[config.mk]
export PLATFORM = ihp-sg13g2
export DESIGN_NAME = demux_1x4
export DESIGN_NICKNAME = d
export VERILOG_FILES = /design/src/rtl/demux_1x4.sv
export SDC_FILE = /design/constraint.sdc
export NUM_CORES = 1
export LEC_CHECK = 0
export BUFFER_PORTS_ARGS = -buffer_cell sg13g2_buf_2
export CORE_MARGIN = 18
export CORE_UTILIZATION = 51
export DETAILED_ROUTE_END_ITERATION = 10
export HOLD_SLACK_MARGIN = 0.05
export PLACE_DENSITY_LB_ADDON = 0.3
export SYNTH_ARGS = -nofsm -noshare
export SYNTH_HDL_FRONTEND = slang
export SYNTH_SLANG_ARGS = --single-unit
[constraint.sdc]
create_clock -name clk -period 1.15 [get_ports clk]
set_clock_uncertainty 0.05 [all_clocks]
set_input_delay 0 -clock clk [delete_from_list [all_inputs] [get_ports clk]]
set_output_delay 0 -clock clk [all_outputs]
set_load 0.01 [all_outputs]
[src/rtl/demux_1x4.sv]
`default_nettype none
// ============================================================================
//  Module   : demux_1x4
//  Purpose  : Registered 1-to-4 demultiplexer with valid/ready handshakes.
//             One producer stream is steered by in_sel into one of four
//             single-entry output holding registers. A stalled consumer
//             blocks only its own channel.
//  Ports    : clk, rst_n (async active-low)
//             in_data/in_sel/in_valid -> in_ready   producer side
//             outN_data/outN_valid    <- outN_ready consumer side, N = 1..4
//             cnt1..cnt4, cnt_clr     only with DEMUX_1X4_STATS_EN defined
//  Options  : `define DEMUX_1X4_STATS_EN adds per-channel pop counters
//  Revision : 1.0  initial release
// ============================================================================
module demux_1x4 #(
  parameter int WIDTH     = 32,
  parameter int CNT_WIDTH = 16
) (
  input  logic                 clk,
  input  logic                 rst_n,
  input  logic [WIDTH-1:0]     in_data,
  input  logic [1:0]           in_sel,
  input  logic                 in_valid,
  output logic                 in_ready,
  output logic [WIDTH-1:0]     out1_data,
  output logic                 out1_valid,
  input  logic                 out1_ready,
  output logic [WIDTH-1:0]     out2_data,
  output logic                 out2_valid,
  input  logic                 out2_ready,
  output logic [WIDTH-1:0]     out3_data,
  output logic                 out3_valid,
  input  logic                 out3_ready,
  output logic [WIDTH-1:0]     out4_data,
  output logic                 out4_valid,
  input  logic                 out4_ready
`ifdef DEMUX_1X4_STATS_EN
  ,
  input  logic                 cnt_clr,
  output logic [CNT_WIDTH-1:0] cnt1,
  output logic [CNT_WIDTH-1:0] cnt2,
  output logic [CNT_WIDTH-1:0] cnt3,
  output logic [CNT_WIDTH-1:0] cnt4
`endif
);

  logic [3:0]       vld;
  logic [3:0]       rdy;
  logic [3:0]       pop;
  logic [3:0]       acc;
  logic             accept;
  logic [WIDTH-1:0] ch_data [4];

  assign rdy = {out4_ready, out3_ready, out2_ready, out1_ready};

  // Only the addressed channel matters: it can take a word when empty, or
  // when its current word leaves on this same edge.
  assign in_ready = rst_n & (~vld[in_sel] | rdy[in_sel]);
  assign accept   = in_valid & in_ready;

  generate
    for (genvar i = 0; i < 4; i++) begin : g_ch
      logic             full;
      logic [WIDTH-1:0] held;

      assign acc[i]     = accept & (in_sel == 2'(i));
      assign pop[i]     = full & rdy[i];
      assign vld[i]     = full;
      assign ch_data[i] = held;

      // An accept on the same edge as a pop keeps the channel full and
      // replaces the word, giving one word per cycle per channel.
      always_ff @(posedge clk or negedge rst_n) begin
        if (!rst_n) begin
          full <= 1'b0;
          held <= '0;
        end else if (acc[i]) begin
          full <= 1'b1;
          held <= in_data;
        end else if (pop[i]) begin
          full <= 1'b0;
        end
      end
    end
  endgenerate

  assign out1_data  = ch_data[0];
  assign out2_data  = ch_data[1];
  assign out3_data  = ch_data[2];
  assign out4_data  = ch_data[3];
  assign out1_valid = vld[0];
  assign out2_valid = vld[1];
  assign out3_valid = vld[2];
  assign out4_valid = vld[3];

`ifdef DEMUX_1X4_STATS_EN
  logic [CNT_WIDTH-1:0] cnt [4];

  generate
    for (genvar i = 0; i < 4; i++) begin : g_cnt
      // Clear has priority over a coincident pop; the count wraps naturally.
      always_ff @(posedge clk or negedge rst_n) begin
        if (!rst_n) begin
          cnt[i] <= '0;
        end else if (cnt_clr) begin
          cnt[i] <= '0;
        end else if (pop[i]) begin
          cnt[i] <= cnt[i] + 1'b1;
        end
      end
    end
  endgenerate

  assign cnt1 = cnt[0];
  assign cnt2 = cnt[1];
  assign cnt3 = cnt[2];
  assign cnt4 = cnt[3];
`endif

endmodule
`default_nettype wire

# Word-level counts from Yosys, hierarchy flattened
# Cells that the tools add are included.
dict set report totals {
  in_bits 41
  reg_bits 132
  out_inout_bits 133
  word_cells 41
}
dict set report op_classes {
  n_lt_le_gt_ge 1
  bitwise 12
  n_reduce_logical 5
  eq_ne 3
  mux 12
}
# cell n
set op_table {}
lappend op_table {{$and A1 B1 Y1} 10}
lappend op_table {{$mux W1} 10}
lappend op_table {{$reduce_bool A2 Y1} 4}
lappend op_table {{$bmux W1 S2} 2}
lappend op_table {{$eq A2 B2 Y1 const B} 2}
lappend op_table {{$lt A2 B3 Y1 const B} 1}
lappend op_table {{$eq A2 B1 Y1 const B} 1}
lappend op_table {{$logic_not A2 Y1} 1}
lappend op_table {{$not A1 Y1} 1}
lappend op_table {{$or A1 B1 Y1} 1}

# Logic depth before layout (Yosys ltp)
# Gate-level depths: netlist of the first run.
dict set report logic_depth {
  ltp_word 8
  ltp_mapped 5
  ltp_nobuf 3
}

# Worst setup path after synthesis of the first run
# No wires, ideal clock.
dict set report synth_timing {
  kind {register to register}
  startpoint {register g_ch[1].full (netlist: out2_valid)}
  endpoint {register g_ch[1].held[10] (netlist: out2_data[10])}
  t_required_ns 0.978
  arrival_time_ns 0.844
  n_path_buf 1
  setup_slack_ns 0.134
  path_stages_with_launch 5
  setup_time_ns 0.122
  period_less_slack_ns 1.016
  path_cell_list {dfrbpq_1 > nor2b_1 > nor3_2 > buf_8 > mux2_1}
}
dict set report synth_between {
  elab_chain_cells 7
}
# item line
set synth_rtl {}
lappend synth_rtl {{from (decl)} 63} ;# logic full;
lappend synth_rtl {{from (signal assigned)} 75} ;# full <= 1'b0;
lappend synth_rtl {{from (signal assigned)} 78} ;# full <= 1'b1;
lappend synth_rtl {{from (signal assigned)} 81} ;# full <= 1'b0;
lappend synth_rtl {{$bmux W1 S2} 58} ;# assign in_ready = rst_n & (~vld[in_sel] | rdy[in_sel]);
lappend synth_rtl {{$mux W1 (implied by the code)} 58}
lappend synth_rtl {{$not A1 Y1} 58}
lappend synth_rtl {{$or A1 B1 Y1} 58}
lappend synth_rtl {{$and A1 B1 Y1} 58}
lappend synth_rtl {{$and A1 B1 Y1} 59} ;# assign accept = in_valid & in_ready;
lappend synth_rtl {{$and A1 B1 Y1} 66} ;# assign acc[i] = accept & (in_sel == 2'(i));
lappend synth_rtl {{to (signal assigned)} 79} ;# held <= in_data;
lappend synth_rtl {{to (decl)} 64} ;# logic [WIDTH-1:0] held;
# Every way passes these cells. The select of a mux whose other input is x is not followed.
# A chain may end at the register's enable or synchronous reset.

# Worst setup path after layout of the first run
dict set report layout_timing {
  startpoint {register g_ch[2].full (netlist: out3_valid)}
  endpoint {output port in_ready}
}
dict set report layout_between {
  elab_chain_cells 5
}
# item line
set layout_rtl {}
lappend layout_rtl {{from (decl)} 63}
lappend layout_rtl {{from (signal assigned)} 75}
lappend layout_rtl {{from (signal assigned)} 78}
lappend layout_rtl {{from (signal assigned)} 81}
lappend layout_rtl {{$bmux W1 S2} 58}
lappend layout_rtl {{$mux W1 (implied by the code)} 58}
lappend layout_rtl {{$not A1 Y1} 58}
lappend layout_rtl {{$or A1 B1 Y1} 58}
lappend layout_rtl {{$and A1 B1 Y1} 58}
lappend layout_rtl {{to (decl)} 24} ;# output logic in_ready,
# Every way passes these cells. The select of a mux whose other input is x is not followed.

==> results of run 1 <==
## worst max-delay path, stage by stage, from the launching register on
cell      delay (ns)
dfrbpq_2        0.20
nand2b_1        0.09
o21ai_1         0.12
a221oi_1        0.09
buf_2           0.12
## how the worst min path moves through the flow
stage                     start                        end  slack [ns]  depth (start not counted)
global route        in_data[14]  out3_data[14]$_DFFE_PN0P_        0.09                          3
finish               in_data[5]   out2_data[5]$_DFFE_PN0P_        0.11                          3
CTS                 in_data[12]  out3_data[12]$_DFFE_PN0P_        0.08                          3
floorplan                 rst_n                   in_ready        0.02                          2
detailed placement    in_sel[0]     out3_valid$_DFFE_PN0P_        0.17                          2
global placement      in_sel[0]     out3_valid$_DFFE_PN0P_        0.17                          2
## flip-flops by register name, summed over array words and instances, names as in the netlist
signal and flops:
out4_data 32, out2_valid 1, out2_data 32, out3_data 32
out3_valid 1, out1_valid 1, out1_data 32, out4_valid 1
## metrics by stage
step	cell area, sq um	std cells	TNS (ns)	power (W)
finish	12700	601	0	0.0131
CTS	12600	599	0	0.0131
detailed placement	11100	504	0	0.00970
global placement	11100	504	0	0.00965
floorplan	9270	296	0	0.00854
global route	12700	601	-0.0159	0.0135
## routing by layer
| metal | routed length, um | global-route usage | part of all wire |
|---|---|---|---|
| Metal3 | 8620 | 0.141 | 0.44 |
| Metal5 | 0 | 0 | 0 |
| Metal2 | 10900 | 0.238 | 0.55 |
| Metal4 | 194 | 0 | 0.0099 |
## power groups by stage
| stage | clock network (W) | registers [W] | logic [W] |
|---|---|---|---|
| floorplan | 0 | 0.00797 | 0.000575 |
| global placement | 0 | 0.00785 | 0.00179 |
| detailed placement | 0 | 0.00786 | 0.00184 |
| CTS | 0.00338 | 0.00782 | 0.00193 |
| global route | 0.00360 | 0.00789 | 0.00205 |
| finish | 0.00335 | 0.00780 | 0.00191 |
## cell type report
cell class	count	area share
Sequential cell	132	0.511
Timing Repair Buffer	266	0.218
Multi-Input combinational cell	150	0.202
Clock buffer	49	0.0676
Clock inverter	4	0.00172
## Yosys cell counts
library cell	n	area, sq um
dfrbpq_1	132	6470
mux2_1	125	2270
buf_4	6	87.1
buf_8	6	142
mux2_2	3	59.9
nand2b_1	3	27.2
nor2b_1	3	27.2
o21ai_1	3	27.2
buf_2	2	18.1
nand2_1	2	14.5
nand3_1	2	18.1
nand3b_1	2	25.4
nor3_2	2	32.7
a221oi_1	1	14.5
and2_1	1	9.07
nand4_1	1	10.9
or2_1	1	9.07
or2_2	1	10.9
## cell families after synthesis
kind of cell,Yosys count
AO/OA/AOI/OAI,4
AND/OR/NAND/NOR,18
flip-flops,132
buffers and inverters,14
multiplexers,128
## repair_timing
action,in CTS,in global routing
endpoints found under the hold margin,149,0
gates resized for setup,0,1
hold buffers,42,0
setup buffers,0,2
setup endpoints to repair,0,2
==> impl_metrics.env, run 1 <==
export IMPL_nNetsFinal=640
export IMPL_place_ws_ns=0.102
export IMPL_power_frac_seq=0.597
export IMPL_crit_end="in_ready"
export IMPL_synth_area_sq_um=9270
export IMPL_arrival_ns=1.04
export IMPL_synth_compound_area_share=0.00450
export IMPL_taps=0
export IMPL_slew_violations=0
export IMPL_grt_first_pass_wirelength_mm=29.6
export IMPL_port_buffers=173
export IMPL_clock_sinks=132
export IMPL_fillCellCount=703
export IMPL_grt_max_degree=17
export IMPL_rows=35
export IMPL_synthSimpleGateAreaFrac=0.0200
export IMPL_relSlewSlack=0.902
export IMPL_hold_path_class="input port to register"
export IMPL_setup_ws_ns=0.0608
export IMPL_ant_nets=0
export IMPL_rsz0062_at_grt="true"
export IMPL_hold_violations=0
export IMPL_r2r_end="out4_valid$_DFFE_PN0P_"
export IMPL_cp_max_fo=3
export IMPL_antenna_found_initial=0
export IMPL_core_sq_um=17800
export IMPL_numCtsBuffers=49
export IMPL_synth_xor_area_share=0
export IMPL_dr_pass1_iters=4
export IMPL_seqCellArea_sq_um=6470
export IMPL_cts_tree="built"
export IMPL_sw_frac_of_total=0.187
export IMPL_track_usage=0.0922
export IMPL_place_congestion=0.566
export IMPL_dp_hpwl_mm=14.8
export IMPL_critPathKind="register to output pin"
export IMPL_power_share_clock=0.257
export IMPL_die_w_um=171
export IMPL_n_antenna_cell=0
export IMPL_fin_crit_sh=0.947
export IMPL_grt_pass1_vias=3828
export IMPL_dieArea_sq_um=29200
export IMPL_final_common_cell="buf_2"
export IMPL_postLayoutCoreUtil=0.712
export IMPL_ys_ff_latch=132
export IMPL_synth_warnings=1
export IMPL_synthCells=296
export IMPL_htreeDepth=5
export IMPL_start_util=0.521
export IMPL_clkTransAtPathRegs_ns=0.04
export IMPL_die_h_um=171
export IMPL_violations="fanout limit"
export IMPL_cp_start_kind="register"
export IMPL_power_density_nw_per_um2=1030
export IMPL_layout_min_cycle_time_ns=1.09
export IMPL_rrSetupSlack_ns=0.07
export IMPL_clk_latency_ns=0.43
export IMPL_timing_fmax_mhz=918
export IMPL_final_cell_mix="buf_2 (181), dfrbpq_1 (131), mux2_1 (125)"
export IMPL_viasPerCell=5.75
export IMPL_synth_area_per_cell_sq_um=31.3
export IMPL_wl_per_cell_um=32.8
export IMPL_finalSetupViolCount=0
export IMPL_cp_required_ns=1.10
export IMPL_max_clock_path_buffers=3
export IMPL_vias=3453
export IMPL_multi_input_area_sq_um=2550
export IMPL_synth_comb_area_leader="multiplexers"
export IMPL_synth_mux_area_frac=0.251
export IMPL_power_switching_w=0.00244
export IMPL_seq_area_frac_synth=0.698
export IMPL_outcome="finished, violations left"
export IMPL_peakVddDrop_mv=8.93
export IMPL_combPwrFrac=0.146
export IMPL_cts_root_buf="buf_4"
export IMPL_hold_slack_ns=0.110
export IMPL_synth_nets=337
export IMPL_io_pins=174
export IMPL_p_leak_nw=443
export IMPL_drv_fanout=1
export IMPL_synth_cell_types=18
export IMPL_cap_viol_max_count=0
export IMPL_grt_overflow=0
export IMPL_regToRegStartpoint="out4_valid$_DFFE_PN0P_"
export IMPL_drt_iter0_markers=146
export IMPL_drive_gt1_frac=0.414
export IMPL_drc=0
export IMPL_internal_power_w=0.0106
export IMPL_worst_pin_slew_ns=0.245
export IMPL_syn2layout_area_growth_pct=36.6
export IMPL_routed_wl_mm=19.7
export IMPL_startpoint="out3_valid$_DFFE_PN0P_"
export IMPL_worst_setup_path_end_kind="output pin"
export IMPL_ff2ff_path_depth=5
Note: power is estimated with default switching activity, not from simulation.
==> run 2: changes to the inputs <==
Settings changed: ABC_AREA from default to 1, CORE_UTILIZATION 51 to 53.
==> impl_metrics.env, run 2 <==
export IMPL_nNetsFinal=1021
export IMPL_worst_pin_slew_ns=0.257
export IMPL_seq_area_frac_synth=0.598
export IMPL_grt_pass1_vias=6169
export IMPL_synth_area_per_cell_sq_um=17.6
export IMPL_fillCellCount=569
export IMPL_dieArea_sq_um=32000
export IMPL_die_w_um=179
export IMPL_place_congestion=0.566
export IMPL_crit_family="buffers and inverters"
export IMPL_synth_mux_area_frac=0
export IMPL_htreeDepth=5
export IMPL_drive_gt1_frac=0.485
export IMPL_rsz0062_at_grt="true"
export IMPL_vias=6362
export IMPL_synth_warnings=1
export IMPL_taps=0
export IMPL_multi_input_area_sq_um=4110
export IMPL_synth_cell_types=17
export IMPL_cap_viol_max_count=0
export IMPL_synth_xor_area_share=0
export IMPL_use_metal2=0.308
export IMPL_final_cell_mix="buf_2 (197), nand2_2 (161), nand4_1 (132)"
export IMPL_peakVddDrop_mv=21.2
export IMPL_synth_compound_area_share=0.00470
export IMPL_hold_violations=0
export IMPL_path_common_cell="nand2_2"
export IMPL_synth_ff_type="dfrbpq_1"
export IMPL_slew_violations=0
export IMPL_drt_iter0_markers=536
export IMPL_setup_ws_ns=-0.141
export IMPL_power_density_nw_per_um2=964
export IMPL_p_leak_nw=387
export IMPL_relSlewSlack=0.898
export IMPL_io_pins=174
export IMPL_track_usage=0.123
export IMPL_drv_fanout=1
export IMPL_synth_nets=655
export IMPL_numCtsBuffers=49
export IMPL_path_cells="inv_2, nor3_2, nor2_2, nand2_2, buf_2, nand2_2, nand4_1, buf_4, buf_16, buf_16, buf_8, nand2_2, nand2_2"
export IMPL_drc=0
export IMPL_start_util=0.542
export IMPL_grt_overflow=0
export IMPL_die_h_um=179
export IMPL_hold_path_class="input port to register"
export IMPL_cts_root_buf="buf_8"
export IMPL_grt_busiest_layer="Metal2"
export IMPL_timing_fmax_mhz=775
export IMPL_cp_required_ns=1.35
export IMPL_fin_crit_sh=1.12
export IMPL_synthMostInstantiatedCell="nand2_1"
export IMPL_antenna_found_initial=0
export IMPL_use_metal3=0.189
export IMPL_wl_per_cell_um=33.4
export IMPL_violations="fanout limit, setup timing"
export IMPL_ys_top_cells_by_count="nand2_1 (263), dfrbpq_1 (132), nand4_1 (132)"
export IMPL_layout_min_cycle_time_ns=1.29
export IMPL_max_clock_path_buffers=3
export IMPL_ant_nets=0
export IMPL_fin_cells=982
export IMPL_critPathKind="register to register"
export IMPL_path_buf_inv=6
export IMPL_routed_wl_mm=32.8
export IMPL_seqCellArea_sq_um=6470
export IMPL_cp_start_kind="register"
export IMPL_synth_area_sq_um=10800
export IMPL_arrival_ns=1.49
export IMPL_syn2layout_area_growth_pct=58.1
export IMPL_ys_ff_latch=132
export IMPL_clk_latency_ns=0.36
export IMPL_synth_area_leader_cell="dfrbpq_1"
export IMPL_synth_comb_area_leader="simple AND/OR/NAND/NOR gates"
export IMPL_clock_sinks=132
export IMPL_port_buffers=173
export IMPL_synth_area_leaders="dfrbpq_1 (60%), nand2_1 (18%), nand4_1 (13%)"
export IMPL_outcome="finished, violations left"
export IMPL_grt_max_degree=17
export IMPL_clkTransAtPathRegs_ns=0.03
export IMPL_synthCells=614
export IMPL_critPathSlowestCell="dfrbpq_1"
export IMPL_postLayoutCoreUtil=0.857
export IMPL_dr_pass1_iters=5
export IMPL_placed_cells=855
export IMPL_final_common_cell="buf_2"
export IMPL_finalSetupViolCount=129
export IMPL_design_area_sq_um=17100
export IMPL_grt_first_pass_wirelength_mm=44.3
export IMPL_cp_max_fo=6
export IMPL_viasPerCell=6.48
export IMPL_rows=37
export IMPL_netlist_area_leader_share=0.598
export IMPL_cts_tree="built"
export IMPL_placed_area_sq_um=12800
export IMPL_n_antenna_cell=0
export IMPL_worst_setup_path_end_kind="register"
export IMPL_synthSimpleGateAreaFrac=0.319
export IMPL_metal4_usage=0.00750
export IMPL_dp_hpwl_mm=19.8
export IMPL_core_sq_um=19900
export IMPL_slowest_delay_ns=0.18
run 2: cell types whose count changed after synthesis, sizes merged, moves of 2 or more:
cell / before / now
buf: 14 / 60
inv: 0 / 10
mux2: 128 / 0
nand2: 2 / 264
nand2b: 3 / 0
nand3b: 2 / 0
nand4: 1 / 132
nor2: 0 / 6
nor2b: 3 / 1
or2: 2 / 0
run 2: area by class of cell:
type                            count  area share
Inverter                           10     0.00393
Sequential cell                   132       0.379
Timing Repair Buffer              375       0.288
Clock inverter                      4     0.00127
Clock buffer                       49      0.0880
Multi-Input combinational cell    412       0.240
run 2: repair_timing:
item,4_1_cts,5_1_grt
pin swaps,15,23
gates resized for setup,109,184
hold buffers,39,0
setup buffers,34,12
endpoints found under the hold margin,138,0
cloned,0,0
endpoints found under the setup margin,109,132
run 2: routing by layer:
metal | up-vias | wire, um
Metal1 | 2940 | -
Metal2 | 3100 | 17000
Metal3 | 313 | 13700
Metal4 | 9 | 2040
Metal5 | - | 68
run 2: worst register-to-register path, stage by stage (launching register included):
cell      delay (ns)
dfrbpq_1        0.18
inv_2           0.05
nor3_2          0.05
nor2_2          0.06
nand2_2         0.07
buf_2           0.09
nand2_2         0.04
nand4_1         0.14
buf_4           0.14
buf_16          0.09
buf_16          0.08
buf_8           0.07
nand2_2         0.03
nand2_2         0.05
run 2: worst paths after layout:
kind                       cells past startpoint                   endpoint                     start  slack (ns)
max                                           13  out1_data[26]$_DFFE_PN0P_    out1_valid$_DFFE_PN0P_       -0.14
min                                            3     out4_valid$_DFFE_PN0P_                out4_ready        0.11
max reg2reg                                   13  out1_data[26]$_DFFE_PN0P_    out1_valid$_DFFE_PN0P_       -0.14
min reg2reg                                    2   out3_data[3]$_DFFE_PN0P_  out3_data[3]$_DFFE_PN0P_        0.24
max in group asynchronous                      5  out2_data[23]$_DFFE_PN0P_                     rst_n        0.11
min in group asynchronous                      3   out4_data[1]$_DFFE_PN0P_                     rst_n        0.33
run 2: kinds of logic (layout without fill, tap and decap cells):
group,count (synthesis),after routing
flops,132,132
buf+inv,70,438
compound gates,5,5
simple gates,407,407
run 2: where the power goes:
part | internal, W | switching [W]
logic | 0.00132 | 0.00131
clock network | 0.00413 | 0.00176
registers | 0.00748 | 0.000474
total | 0.0129 | 0.00354
run 2: metrics by stage:
stage               setup TNS [ns]  setup slack, ns  hold WS (ns)  total power [W]
floorplan                        0            0.122        0.0238          0.00868
global placement            -0.426          -0.0291        0.0956          0.00984
detailed placement           -4.48           -0.105        0.0980          0.00989
CTS                          -1.65           -0.104        0.0803           0.0160
global route                -16.74           -0.208        0.0878           0.0170
finish                       -8.30           -0.141         0.105           0.0165
==> run 3: changes to the inputs <==
Settings changed: CELL_PAD_IN_SITES_DETAIL_PLACEMENT from default to 0, CELL_PAD_IN_SITES_GLOBAL_PLACEMENT from default to 1, CORE_UTILIZATION 53 to 42, PLACE_DENSITY_LB_ADDON 0.3 to 0.1, RECOVER_POWER from default to 50.
==> impl_metrics.env, run 3 (synthesized netlist as in run 2, its figures left out) <==
export IMPL_dr_pass1_iters=4
export IMPL_hold_violations=0
export IMPL_clkTransAtPathRegs_ns=0.03
export IMPL_drv_fanout=1
export IMPL_die_h_um=196
export IMPL_htreeDepth=5
export IMPL_start_util=0.426
export IMPL_setup_tns_final_ns=-0.0716
export IMPL_regToRegStartpoint="out1_valid$_DFFE_PN0P_"
export IMPL_numCtsBuffers=49
export IMPL_sw_frac_of_total=0.202
export IMPL_cp_max_fo=8
export IMPL_vias=5691
export IMPL_fin_crit_sh=1.01
export IMPL_dp_hpwl_mm=21.4
export IMPL_track_usage=0.0975
export IMPL_place_ws_ns=-0.104
export IMPL_grt_max_degree=17
export IMPL_core_sq_um=25400
export IMPL_taps=0
export IMPL_final_cell_mix="buf_1 (213), nand2_1 (201), nand4_1 (132)"
export IMPL_placed_area_sq_um=12800
export IMPL_grt_first_pass_wirelength_mm=42.6
export IMPL_nNetsFinal=1015
export IMPL_viasPerCell=5.83
export IMPL_relSlewSlack=0.905
export IMPL_io_pins=174
export IMPL_drt_iter0_markers=435
export IMPL_metal3_length_mm=13.3
export IMPL_wl_metal2_mm=14.6
export IMPL_slew_violations=0
export IMPL_r2r_end="out1_data[10]$_DFFE_PN0P_"
export IMPL_drc=0
export IMPL_seqCellArea_sq_um=6470
export IMPL_wl_per_cell_um=29.1
export IMPL_syn2layout_area_growth_pct=47.2
export IMPL_hold_path_class="input port to register"
export IMPL_timing_fmax_mhz=860
export IMPL_cts_tree="built"
export IMPL_power_switching_w=0.00320
export IMPL_fin_cells=976
export IMPL_p_leak_nw=717
export IMPL_multi_input_area_sq_um=3750
export IMPL_rows=42
export IMPL_max_clock_path_buffers=3
export IMPL_grt_pass1_vias=5906
export IMPL_n_antenna_cell=0
export IMPL_violations="fanout limit, setup timing"
export IMPL_clk_latency_ns=0.37
export IMPL_grt_overflow=0
export IMPL_cp_start_kind="register"
export IMPL_placed_cells=859
export IMPL_die_w_um=196
export IMPL_rrSetupSlack_ns=-0.01
export IMPL_setup_ws_ns=-0.0130
export IMPL_rsz0062_at_grt="true"
export IMPL_port_buffers=173
export IMPL_ff2ff_path_depth=12
export IMPL_startpoint="out1_valid$_DFFE_PN0P_"
export IMPL_drive_gt1_frac=0.252
export IMPL_route_metal4_wl_um=490
export IMPL_cts_root_buf="buf_8"
export IMPL_design_area_sq_um=15900
export IMPL_routed_wl_mm=28.4
export IMPL_critPathKind="register to register"
export IMPL_peakVddDrop_mv=19.8
export IMPL_power_share_clock=0.366
export IMPL_worst_setup_path_end_kind="register"
export IMPL_whs_path_depth=5
export IMPL_power_frac_seq=0.499
export IMPL_internal_power_w=0.0126
export IMPL_final_common_cell="buf_1"
export IMPL_antenna_found_initial=0
export IMPL_power_density_nw_per_um2=994
export IMPL_cap_viol_max_count=0
export IMPL_dieArea_sq_um=38600
export IMPL_fillCellCount=1354
export IMPL_outcome="finished, violations left"
export IMPL_ant_nets=0
export IMPL_finalSetupViolCount=15
export IMPL_ctsHoldBuffers=38
export IMPL_layout_min_cycle_time_ns=1.16
export IMPL_crit_end="out1_data[10]$_DFFE_PN0P_"
export IMPL_arrival_ns=1.36
export IMPL_cp_required_ns=1.35
export IMPL_worst_pin_slew_ns=0.239
export IMPL_combPwrFrac=0.135
export IMPL_place_congestion=0.580
export IMPL_clock_sinks=132
## run 3: stage by stage
stage	util	power (W)	hold slack, ns
after global routing	0.627	0.0164	0.000973
final	0.627	0.0158	0.00971
after floorplan	-	0.00868	0.0238
after detailed placement	0.504	0.00990	0.0930
after global placement	0.504	0.00987	0.0945
after CTS	0.604	0.0159	0.0230
## run 3: worst min-delay path by stage
stage,startpoint,end,slack (ns)
2_1_floorplan,out1_ready,out1_valid$_DFFE_PN0P_,0.02
3_5_place_dp,out4_ready,out4_valid$_DFFE_PN0P_,0.09
3_3_place_gp,out1_ready,out1_valid$_DFFE_PN0P_,0.09
6_report,rst_n,out1_valid$_DFFE_PN0P_,0.01
4_1_cts,rst_n,out1_data[1]$_DFFE_PN0P_,0.02
5_1_grt,rst_n,out1_valid$_DFFE_PN0P_,0.001
## run 3: what timing repair did
item | 4_1_cts | 5_1_grt
endpoints found under the hold margin | 141 | 6
pin swaps | 6 | 11
endpoints found under the setup margin | 120 | 128
setup buffers | 20 | 8
gates resized for setup | 32 | 116
## run 3: layout make-up
type,count,share of cell area
Clock buffer,49,0.0945
Clock inverter,4,0.00137
Inverter,10,0.00399
Multi-Input combinational cell,412,0.236
Sequential cell,132,0.406
Timing Repair Buffer,369,0.258
## run 3: metal layers
| layer | up-vias | share of wire | global-route usage |
|---|---|---|---|
| Metal1 | 2935 | - | - |
| Metal2 | 2659 | 0.51 | 0.232 |
| Metal3 | 97 | 0.47 | 0.165 |
| Metal4 | 0 | 0.017 | 0.000691 |
| Metal5 | - | 0 | 0 |
## run 3: critical path, stage by stage, from the launching register on
cell      delay, ns
dfrbpq_2       0.18
inv_2          0.04
nor3_2         0.03
nor2_2         0.06
nand2_2        0.06
buf_2          0.08
nand2_2        0.05
nand4_1        0.10
buf_4          0.14
buf_16         0.09
buf_16         0.08
nand2_2        0.03
nand2_1        0.05
## run 3: power groups by stage
stage	sequential, W	clock (W)	combinational [W]
after global placement	0.00790	0	0.00197
after CTS	0.00788	0.00585	0.00216
after global routing	0.00797	0.00607	0.00236
after detailed placement	0.00790	0	0.00200
final	0.00789	0.00580	0.00213
after floorplan	0.00799	0	0.000692
